**src/rtl/imem_loader_pkg.sv**
```systemverilog
// Shared definitions for the IMEM boot loader: FSM encoding, error codes, word geometry.
// Latency: n/a (types and constants only).
// Backpressure: n/a.
package imem_loader_pkg;

    typedef enum logic [2:0] {
        ST_IDLE   = 3'd0,
        ST_HDR_LO = 3'd1,
        ST_HDR_HI = 3'd2,
        ST_DATA   = 3'd3,
        ST_CSUM   = 3'd4,
        ST_DONE   = 3'd5,
        ST_ERR    = 3'd6
    } state_t;

    localparam logic [1:0] LOAD_ERR_NONE = 2'b00;
    localparam logic [1:0] LOAD_ERR_OVF  = 2'b01;
    localparam logic [1:0] LOAD_ERR_CSUM = 2'b10;

    localparam int BYTES_PER_WORD = 4;

    // States from which a start request launches a new load.
    function automatic logic is_rest_state(input state_t s);
        return (s == ST_IDLE) || (s == ST_DONE) || (s == ST_ERR);
    endfunction

endpackage

```
**src/rtl/imem_loader.sv**
```systemverilog
// Boot loader: framed byte stream -> sequential 32-bit IMEM word writes, holds the core until verified.
// Latency: write strobe one cycle after the 4th byte of a word; core release one cycle after the checksum byte.
// Backpressure: rx_ready is a pure state decode; 1 byte/clk sustained while in a receiving state.
module imem_loader
    import imem_loader_pkg::*;
#(
    parameter int PC_WIDTH      = 32,
    parameter int INST_WIDTH    = 32,
    parameter int DEPTH_WORDS   = 256,
    parameter bit HOLD_AT_RESET = 1'b1
) (
    input  logic                  clk,
    input  logic                  reset_n,
    input  logic                  start,
    input  logic                  rx_valid,
    input  logic [7:0]            rx_data,
    output logic                  rx_ready,
    output logic                  imem_wr_en,
    output logic [PC_WIDTH-1:0]   imem_wr_addr,
    output logic [INST_WIDTH-1:0] imem_wr_data,
    output logic                  core_hold,
    output logic                  load_done,
    output logic [1:0]            load_err,
    output logic [15:0]           words_loaded
);

    localparam logic [16:0] DEPTH_LIMIT = 17'(DEPTH_WORDS);
    localparam logic [1:0]  LAST_LANE   = 2'(BYTES_PER_WORD - 1);

    state_t      state, state_nxt;
    logic [1:0]  byte_idx;
    logic [7:0]  count_lo;
    logic [15:0] word_count;
    logic [7:0]  run_xor;
    logic [23:0] word_buf;      // lanes 0..2 of the word being assembled; lane 3 comes straight from rx_data

    logic        xfer;
    logic        launch;
    logic [16:0] hdr_count;
    logic        hdr_overflow;
    logic        word_last_byte;
    logic        frame_last_word;

    assign xfer            = rx_valid && rx_ready;
    assign launch          = start && is_rest_state(state);
    assign hdr_count       = {1'b0, rx_data, count_lo};
    assign hdr_overflow    = hdr_count > DEPTH_LIMIT;
    assign word_last_byte  = (byte_idx == LAST_LANE);
    assign frame_last_word = (words_loaded + 16'd1) == word_count;

    // State register.
    always_ff @(posedge clk or negedge reset_n) begin
        if (!reset_n) begin
            state <= ST_IDLE;
        end else begin
            state <= state_nxt;
        end
    end

    // Next-state logic: walk the frame header, payload and checksum.
    always_comb begin
        state_nxt = state;
        case (state)
            ST_IDLE, ST_DONE, ST_ERR: begin
                if (start) state_nxt = ST_HDR_LO;
            end
            ST_HDR_LO: begin
                if (xfer) state_nxt = ST_HDR_HI;
            end
            ST_HDR_HI: begin
                if (xfer) begin
                    if (hdr_overflow)            state_nxt = ST_ERR;
                    else if (hdr_count == 17'd0) state_nxt = ST_CSUM;
                    else                         state_nxt = ST_DATA;
                end
            end
            ST_DATA: begin
                if (xfer && word_last_byte && frame_last_word) state_nxt = ST_CSUM;
            end
            ST_CSUM: begin
                if (xfer) state_nxt = (rx_data == run_xor) ? ST_DONE : ST_ERR;
            end
            default: state_nxt = ST_IDLE;
        endcase
    end

    // Output decode: accept bytes only while a frame is being received.
    always_comb begin
        rx_ready = 1'b0;
        case (state)
            ST_HDR_LO, ST_HDR_HI, ST_DATA, ST_CSUM: rx_ready = 1'b1;
            default:                                rx_ready = 1'b0;
        endcase
    end

    // Datapath and registered outputs: checksum accumulation, word assembly, IMEM writes, status.
    always_ff @(posedge clk or negedge reset_n) begin
        if (!reset_n) begin
            byte_idx     <= 2'd0;
            count_lo     <= 8'd0;
            word_count   <= 16'd0;
            run_xor      <= 8'd0;
            word_buf     <= 24'd0;
            imem_wr_en   <= 1'b0;
            imem_wr_addr <= '0;
            imem_wr_data <= '0;
            core_hold    <= HOLD_AT_RESET;
            load_done    <= 1'b0;
            load_err     <= LOAD_ERR_NONE;
            words_loaded <= 16'd0;
        end else begin
            imem_wr_en <= 1'b0;
            if (launch) begin
                byte_idx     <= 2'd0;
                run_xor      <= 8'd0;
                words_loaded <= 16'd0;
                load_done    <= 1'b0;
                load_err     <= LOAD_ERR_NONE;
                core_hold    <= 1'b1;
            end else if (xfer) begin
                run_xor <= run_xor ^ rx_data;
                case (state)
                    ST_HDR_LO: count_lo <= rx_data;
                    ST_HDR_HI: begin
                        word_count <= hdr_count[15:0];
                        if (hdr_overflow) load_err <= LOAD_ERR_OVF;
                    end
                    ST_DATA: begin
                        byte_idx <= byte_idx + 2'd1;
                        case (byte_idx)
                            2'd0: word_buf[7:0]   <= rx_data;
                            2'd1: word_buf[15:8]  <= rx_data;
                            2'd2: word_buf[23:16] <= rx_data;
                            default: begin
                                // Overflow check bounds N, so this shift never wraps the address.
                                imem_wr_en   <= 1'b1;
                                imem_wr_addr <= PC_WIDTH'({words_loaded, 2'b00});
                                imem_wr_data <= INST_WIDTH'({rx_data, word_buf});
                                words_loaded <= words_loaded + 16'd1;
                            end
                        endcase
                    end
                    ST_CSUM: begin
                        if (rx_data == run_xor) begin
                            load_done <= 1'b1;
                            core_hold <= 1'b0;
                        end else begin
                            load_err <= LOAD_ERR_CSUM;
                        end
                    end
                    default: ;
                endcase
            end
        end
    end

endmodule

```
**config.mk**
```make
export PLATFORM = ihp-sg13g2
export DESIGN_NAME = imem_loader
export DESIGN_NICKNAME = d
export VERILOG_FILES = /design/src/rtl/imem_loader_pkg.sv /design/src/rtl/imem_loader.sv
export SDC_FILE = /design/constraint.sdc
export NUM_CORES = 1
export LEC_CHECK = 0
export BUFFER_PORTS_ARGS = -buffer_cell sg13g2_buf_2
export CORE_UTILIZATION = 41
export DETAILED_ROUTE_END_ITERATION = 10
export GPL_ROUTABILITY_DRIVEN = 0
export HOLD_SLACK_MARGIN = 0.08
export SYNTH_ARGS = -nofsm -noshare
export SYNTH_HDL_FRONTEND = slang
export SYNTH_SLANG_ARGS = --single-unit
```
**constraint.sdc**
```tcl
create_clock -name clk -period 2.12 [get_ports clk]
set_clock_uncertainty 0.2 [all_clocks]
set_input_delay 0.106 -clock clk [delete_from_list [all_inputs] [get_ports clk]]
set_output_delay 0.106 -clock clk [all_outputs]
set_load 0.01 [all_outputs]
```
* Word level (Yosys, flattened, before mapping) *
Index checks and enable logic that the tools add are counted.

word-level totals
  bits in registers = 130
  bits in latches = 0
  RAM bits = 0
  ROM bits = 0
  input port bits = 12
  output and inout bits = 86
  logic and storage cells = 104
  memories kept = 0

cells by class
  $add $sub $neg = 2
  multiply operators = 0
  divide/modulo/power cells = 0
  magnitude comparators = 1
  equality and inequality tests = 19
  shifts and indexed selects = 0
  mux-type cells = 36
  bitwise logic cells = 3
  reductions and logical operators = 28

operators with widths
  kind                                                  count
  2-to-1 mux 16 bit                                     4
  2-to-1 mux 3 bit                                      7
  AND reduction 4 bit                                   5
  logical NOT 17 bit                                    1
  adder 16 x 1 -> 16 bit (second input constant)        1
  == test 16 bit                                        1
  > comparator 16 x 9 -> 1 bit (second input constant)  1
  2-to-1 mux 2 bit                                      8
  2-to-1 mux 8 bit                                      2
  one-hot mux 3 bit (5 select lines)                    1
  2-to-1 mux 1 bit                                      13
  AND reduction 3 bit                                   4
  != test 2 bit (second input constant)                 5
  == test 3 bit (second input constant)                 3
  == test 8 bit                                         1
  nonzero test 2 bit                                    4
  XOR 8 bit                                             1
  == test 3 x 2 -> 1 bit (second input constant)        2
  != test 3 bit (second input constant)                 2
  OR reduction 3 bit                                    2
  AND reduction 5 bit                                   1
  == test 2 bit (second input constant)                 2
  logical AND 1 bit                                     4
  one-hot mux 2 bit (2 select lines)                    1
  11 further kinds                                      13

* Longest topological paths before layout *
Gate-level depths: netlist of run 1.

  depth in word-level cells = 8
  depth in mapped cells = 10

* Worst setup path after synthesis of run 1 *
Ideal clock, no wire load.

  kind = register to register
  start = reg words_loaded[2]
  end = reg state[1]
  arrival time = 1333 ps
  required time = 1801 ps
  path slack = 467 ps
  stages on the path, launching flop included = 10
  clock period less this slack = 1653 ps
  path through = dfrbpq_1 > buf_8 > nand4_1 > buf_4 > nor4_2 > xor2_1 > or4_1 > a21oi_2 > a21oi_2 > or2_1

between the ends
  word-level cells in the longest chain between the ends = 5

RTL lines
  element                               RTL line            text
  start, declared                       imem_loader.sv:24   output logic [15:0] words_loaded
  start signal, assigned                imem_loader.sv:139  words_loaded <= words_loaded + 16'd1;
  adder 16 x 1 -> 16 bit                imem_loader.sv:49   assign frame_last_word = (words_loaded + 16'd1) == word_count;
  == test 16 bit                        imem_loader.sv:49
  logical AND 1 bit                     imem_loader.sv:78   if (xfer && word_last_byte && frame_last_word) state_nxt = ST_CSUM;
  != test 2 bit (no source line)        n/a
  AND reduction 5 bit (no source line)  n/a
  end signal, assigned                  imem_loader.sv:56   state <= state_nxt;
  end, declared                         imem_loader.sv:30   state_t state, state_nxt;

No other way between the ends.
A chain may end at the register's enable or synchronous reset.

* Worst setup path after layout of run 1 *
Ends and elaborated chain as after synthesis.

==> flow_summary.yaml, run 1 <==
outcome:
  outcome: "finished with violations"
  violations: "fanout limit"
pwr:
  swShare: 0.2100
  clockPowerShare: 0.317
  peakVddDrop_v: 0.007046
  power_mw: 9.848
  p_switching_mw: 2.068
  p_seq_frac: 0.503
  powerDensity_mw_per_mm2: 715.7
  intPower_mw: 7.779
  p_leak_nw: 936.9
  combPwrFrac: 0.179
clock_network:
  cts_buffer_depth: 3
  htreeDepth: 5
  clkTransAtPathRegs_ps: 20
  cts.sinks: 130
  cts_setup_buffers: 0
  clkLatencyLatePin_ps: 380
  cts_resized: 0
  cts_root_buf: "buf_8"
  cts_made_buffers: 49
  tritoncts: "built"
route:
  drc: 0
  first_pass_iters: 4
  metal4_wirelength_um: 315
  drt_iter0_drc: 213
  ant_nets: 0
  wl_per_cell_um: 29.87
  vias: 4408
  wl_metal2_mm: 10.98
  metal3RoutedLength_mm: 9.972
  highest_layer: "Metal4"
  vias_per_cell: 6.191
  wirelength_mm: 21.27
synthesis:
  synth_xor_xnor_area_share: 0.03821
  synth_common_cells: "dfrbpq_1 (130), mux2_1 (96), o21ai_1 (50)"
  synth_comb_area_leader: "multiplexers"
  synth_flop_cell: "dfrbpq_1"
  yosysTopAreaCell: "dfrbpq_1"
  syn_area_mm2: 0.01140
  syn_avg_cell_area_um2: 20.50
  syn_inst: 556
  synth-compound-area-share: 0.06017
  seq_area_frac_synth: 0.5588
  synth_top_area_share: 0.5588
  yosysWarnings: 1
  yosys.area_share.simple: 0.1220
  synth_top_cells_by_area: "dfrbpq_1 (56%), mux2_1 (15%), o21ai_1 (4.0%)"
  synth_mux_area_frac: 0.1579
  synth.distinct_cells: 39
  yosysMostFrequentCell: "dfrbpq_1"
  ys_ff_latch: 130
job:
  cap_violations: 0
critical_path:
  reg2reg_to: "state[1]"
  r2r-start: "words_loaded[2]"
  path_max_fanout: 8
  worst-r2r-setup-slack_ps: 140
  cp_data_required_time_ps: 2170
  path_class: "flop to flop"
  r2r_cells: 7
  crit_arrival_ps: 2030
  worstSetupEndpointType: "flop"
  cp-start-kind: "flop"
sta:
  fin_crit_sh: 0.9330
  setup-violations-final: 0
  maxSlewViolCount: 0
  drv_fanout: 1
  hold_violations: 0
  max_freq_mhz: 505.6
  worstMarginPinSlew_ps: 356.1
  fin_ws_ps: 142.1
  finalSetupTns_ps: 0
  min_period_ps: 1978
  slew_headroom: 0.8580
  rsz0062_at_grt: "no"
floorplan:
  die-width_um: 201.7
  core-area_mm2: 0.02699
  num_rows: 43
  io_pins: 98
  start_util: 0.4222
  tap_cells: 0
  fp.dieH_um: 201.7
  dieArea_mm2: 0.04069
cells_and_area:
  fin_util: 0.5097
  drive_gt1_frac: 0.2079
  fillerInstances: 1449
  syn2layout_area_growth_pct: 20.75
  num-nets-final: 724
  n_antenna_cell: 0
place:
  dp_hpwl_mm: 15.80
  dp_worst_setup_slack_ps: 121.3
  portBuffers: 81
hold_path:
  hold_start: "core_hold"
  hp-class: "flop to flop"
  worstHoldEndpoint: "core_hold"
  min_path_cells: 2
global_route:
  antenna_found_initial: 0
  grtUsageTotal: 0.07012
  grt_start_max_net_pins: 17
  first_global_vias: 4760
  gr-total-overflow: 0
  grt_pass1_wl_mm: 32.82
[layer usage]
layer,track usage,vias to the layer above
Metal1,-,2303
Metal2,0.1668,2044
Metal3,0.1174,61
Metal4,0.001407,0
Metal5,0,-
[metrics by stage]
| stage | hold slack, ps | cells | area (µm²) |
|---|---|---|---|
| floorplan | 3.008 | 571 | 11510 |
| global placement | 75.23 | 650 | 12070 |
| detailed placement | 84.91 | 650 | 12070 |
| CTS | 92.48 | 712 | 13760 |
| global route | 103.4 | 712 | 13760 |
| finish | 92.35 | 712 | 13760 |
[layout make-up]
type / instances / area [µm²] / area share
Clock inverter: 2 / 10.89 / 0.0007911
Tie cell: 16 / 116.1 / 0.008439
Inverter: 11 / 61.69 / 0.004483
Clock buffer: 49 / 1504 / 0.1093
Multi-Input combinational cell: 348 / 4311 / 0.3133
Sequential cell: 130 / 6369 / 0.4628
Timing Repair Buffer: 156 / 1388 / 0.1009
[how the worst max path moves through the flow]
stage,start,endpoint
floorplan,words_loaded[2],state[1]
global placement,words_loaded[2],state[1]
detailed placement,words_loaded[2],state[1]
CTS,words_loaded[2],state[0]
global route,words_loaded[2],state[0]
finish,words_loaded[2],state[1]
[flip-flops by register name, indices dropped and copies added (netlist names)]
register and cells:
run_xor 8, load_done 1, byte_idx 2, load_err 2, word_count 16, core_hold 1, imem_wr_en 1, word_buf 24
state 3, count_lo 8, imem_wr_data 32, words_loaded 16, imem_wr_addr 16
[placed cells by master, fill, tap and decap left out, types with 2 or more instances in the layout]
| cell | n |
|---|---|
| xnor2_1 | 21 |
| nor3_1 | 8 |
| nor2_2 | 2 |
| o21ai_1 | 50 |
| nor4_1 | 10 |
| dlygate4sd3_1 | 11 |
| or2_1 | 3 |
| nand4_1 | 7 |
| and2_1 | 6 |
| buf_1 | 59 |
| buf_8 | 33 |
| inv_1 | 12 |
| nand2b_1 | 17 |
| and3_1 | 4 |
| tielo | 16 |
| dfrbpq_1 | 130 |
| nand3b_1 | 3 |
| nor4_2 | 3 |
| a22oi_1 | 4 |
| nand3_1 | 10 |
| mux2_1 | 96 |
| xor2_1 | 9 |
| nor2b_1 | 10 |
| or4_1 | 4 |
| and4_1 | 3 |
| buf_16 | 16 |
| nand2_1 | 24 |
| a21oi_1 | 13 |
| buf_2 | 86 |
| a21oi_2 | 3 |
| nor2_1 | 31 |
[critical path, stage by stage (launching register included)]
cell and delay (ps):
dfrbpq_1 270, nand4_1 360, nor4_2 360, xor2_1 130, or4_1 220, a21oi_2 90
a21oi_2 100, or2_1 120
[logic make-up (layout without fill, tap and decap cells)]
group,Yosys count,in the layout
simple gates,148,148
compound gates,72,72
other cells,1,16
mux,98,98
flops,130,130
xor+xnor,30,30
buf+inv,77,218
[timing repair]
item | 4_1_cts | 5_1_grt
endpoints found under the setup margin | 0 | 1
endpoints found under the hold margin | 95 | 0
hold buffers | 11 | 0
[power groups by stage]
stage / combinational, mW / clock [mW] / sequential [mW]
after floorplan: 1.20 / 0 / 4.90
after global placement: 1.71 / 0 / 4.96
after detailed placement: 1.75 / 0 / 4.99
after CTS: 1.78 / 3.16 / 4.97
after global routing: 1.94 / 3.28 / 5.04
final: 1.77 / 3.13 / 4.96
No activity file was read; power rests on OpenSTA's default activity.
==> inputs of run 2 (changes only) <==
--- a/config.mk
+++ b/config.mk
@@ -9,7 +9,7 @@
 export CORE_UTILIZATION = 41
 export DETAILED_ROUTE_END_ITERATION = 10
 export GPL_ROUTABILITY_DRIVEN = 0
-export HOLD_SLACK_MARGIN = 0.08
+export RECOVER_POWER = 25
 export SYNTH_ARGS = -nofsm -noshare
 export SYNTH_HDL_FRONTEND = slang
 export SYNTH_SLANG_ARGS = --single-unit
==> run 2 against run 1 <==
Net effect: the flow still finishes with violations (fanout limit); die area stayed put; global-route usage stayed put; combinational power is 3% lower; largest power group unchanged; clock power hardly changed; power is 0.44% lower.
==> flow_summary.yaml, run 2 (same netlist as run 1, synthesis figures left out) <==
outcome:
  outcome: "finished with violations"
  violations: "fanout limit"
floorplan:
  start_util: 0.4222
  io_pins: 98
  die-width_um: 201.7
  tap_cells: 0
  core-area_mm2: 0.02699
  num_rows: 43
  fp.dieH_um: 201.7
  dieArea_mm2: 0.04069
clock_network:
  cts.sinks: 130
  cts_buffer_depth: 3
  cts_resized: 0
  cts_made_buffers: 49
  clkTransAtPathRegs_ps: 20
  htreeDepth: 5
  tritoncts: "built"
  cts_setup_buffers: 0
  cts_root_buf: "buf_8"
  clkLatencyLatePin_ps: 380
pwr:
  peakVddDrop_v: 0.007041
  power_mw: 9.805
  powerDensity_mw_per_mm2: 715.9
  p_leak_nw: 935.6
critical_path:
  path_class: "flop to flop"
  cp_data_required_time_ps: 2170
  crit_arrival_ps: 2020
  path_common_cell: "a21oi_2"
  path_buf_inv: 0
  crit_slowest_cell: "nand4_1"
  worstSetupEndpointType: "flop"
  path_max_fanout: 8
  cp-start-kind: "flop"
  path_cells: "nand4_1 -> nor4_2 -> xor2_1 -> or4_1 -> a21oi_2 -> a21oi_2 -> or2_1"
  critPathTopFamily: "simple AND/OR/NAND/NOR gates"
  max_stage_delay_ps: 360
place:
  dp_cells: 650
  portBuffers: 81
  dp_hpwl_mm: 15.80
cells_and_area:
  num-nets-final: 724
  final_cell_mix: "dfrbpq_1 (130), mux2_1 (96), buf_1 (95)"
  fillerInstances: 1472
  top_register: "imem_wr_data"
  syn2layout_area_growth_pct: 20.17
  largest_register_ff_count: 32
  final_cells: 712
  n_antenna_cell: 0
  reg.largest.list: "imem_wr_data (32), word_buf (24)"
  layout_commonest_cell: "dfrbpq_1"
  drive_gt1_frac: 0.1573
sta:
  max_freq_mhz: 506.3
  worstMarginPinSlew_ps: 354.9
  slew_headroom: 0.8585
  maxSlewViolCount: 0
  whs_ps: 90.57
  setup-violations-final: 0
  drv_fanout: 1
  min_period_ps: 1975
  fin_crit_sh: 0.9317
  hold_violations: 0
  rsz0062_at_grt: "no"
  finalSetupTns_ps: 0
job:
  cap_violations: 0
route:
  highest_layer: "Metal4"
  wl_per_cell_um: 29.90
  vias_per_cell: 6.222
  metal3RoutedLength_mm: 10.05
  wirelength_mm: 21.29
  vias: 4430
  wl_metal2_mm: 10.89
  ant_nets: 0
  first_pass_iters: 4
  metal4_wirelength_um: 349
  drc: 0
  drt_iter0_drc: 228
global_route:
  grt_pass1_wl_mm: 32.82
  grt_start_max_net_pins: 17
  antenna_found_initial: 0
  gr-total-overflow: 0
  first_global_vias: 4760
  grtUsageTotal: 0.07012
hold_path:
  hp-class: "flop to flop"
## run 2: changes by cell type in the layout (fill, tap and decap cells not counted)
cell / before / now
buf_2: 86 / 50
buf_1: 59 / 95
## run 2: cell type report
cell class / instances / area (µm²) / share of cell area
sequential: 130 / 6369 / 0.4650
clock buffer: 49 / 1504 / 0.1098
timing repair buffer: 156 / 1323 / 0.09658
clock inverter: 2 / 10.89 / 0.0007949
multi-input combinational: 348 / 4311 / 0.3148
inverter: 11 / 61.69 / 0.004505
tie: 16 / 116.1 / 0.008479
## run 2: timing repair
action	CTS	global route
hold buffers	11	0
setup endpoints to repair	0	1
endpoints found under the hold margin	79	0
## run 2: metal layers
layer / vias to the layer above / track usage
Metal1: 2301 / -
Metal2: 2065 / 0.1668
Metal3: 64 / 0.1174
Metal4: 0 / 0.001407
Metal5: - / 0
## run 2: metrics by stage
step / worst slack [ps] / util / instance area (µm²)
final: 144.8 / 0.5073 / 13700
after global routing: 20.11 / 0.5073 / 13700
after CTS: 109.0 / 0.5097 / 13760
after detailed placement: 121.3 / 0.4470 / 12070
after global placement: 236.4 / 0.4470 / 12070
after floorplan: 467.3 / - / 11510
## run 2: worst paths after layout
path	endpoint	start	slack [ps]	cells after the start
min in group asynchronous	words_loaded[12]	reset_n	230	2
worst max-delay path	state[1]	words_loaded[2]	140	7
worst min-delay path	imem_wr_data[24]	imem_wr_data[24]	90	2
max in group asynchronous	run_xor[7]	reset_n	740	5
worst min register to register	imem_wr_data[24]	imem_wr_data[24]	90	2
worst max register to register	state[1]	words_loaded[2]	140	7
## run 2: worst min-delay path: stages (launching register included)
cell,delay [ps]
dfrbpq_1,180
nand2_1,40
o21ai_1,40
## run 2: power breakdown
part           internal [mW]  switching (mW)
Combinational          0.931           0.788
Sequential              4.57           0.392
Clock                   2.24           0.891
Total                   7.73            2.07
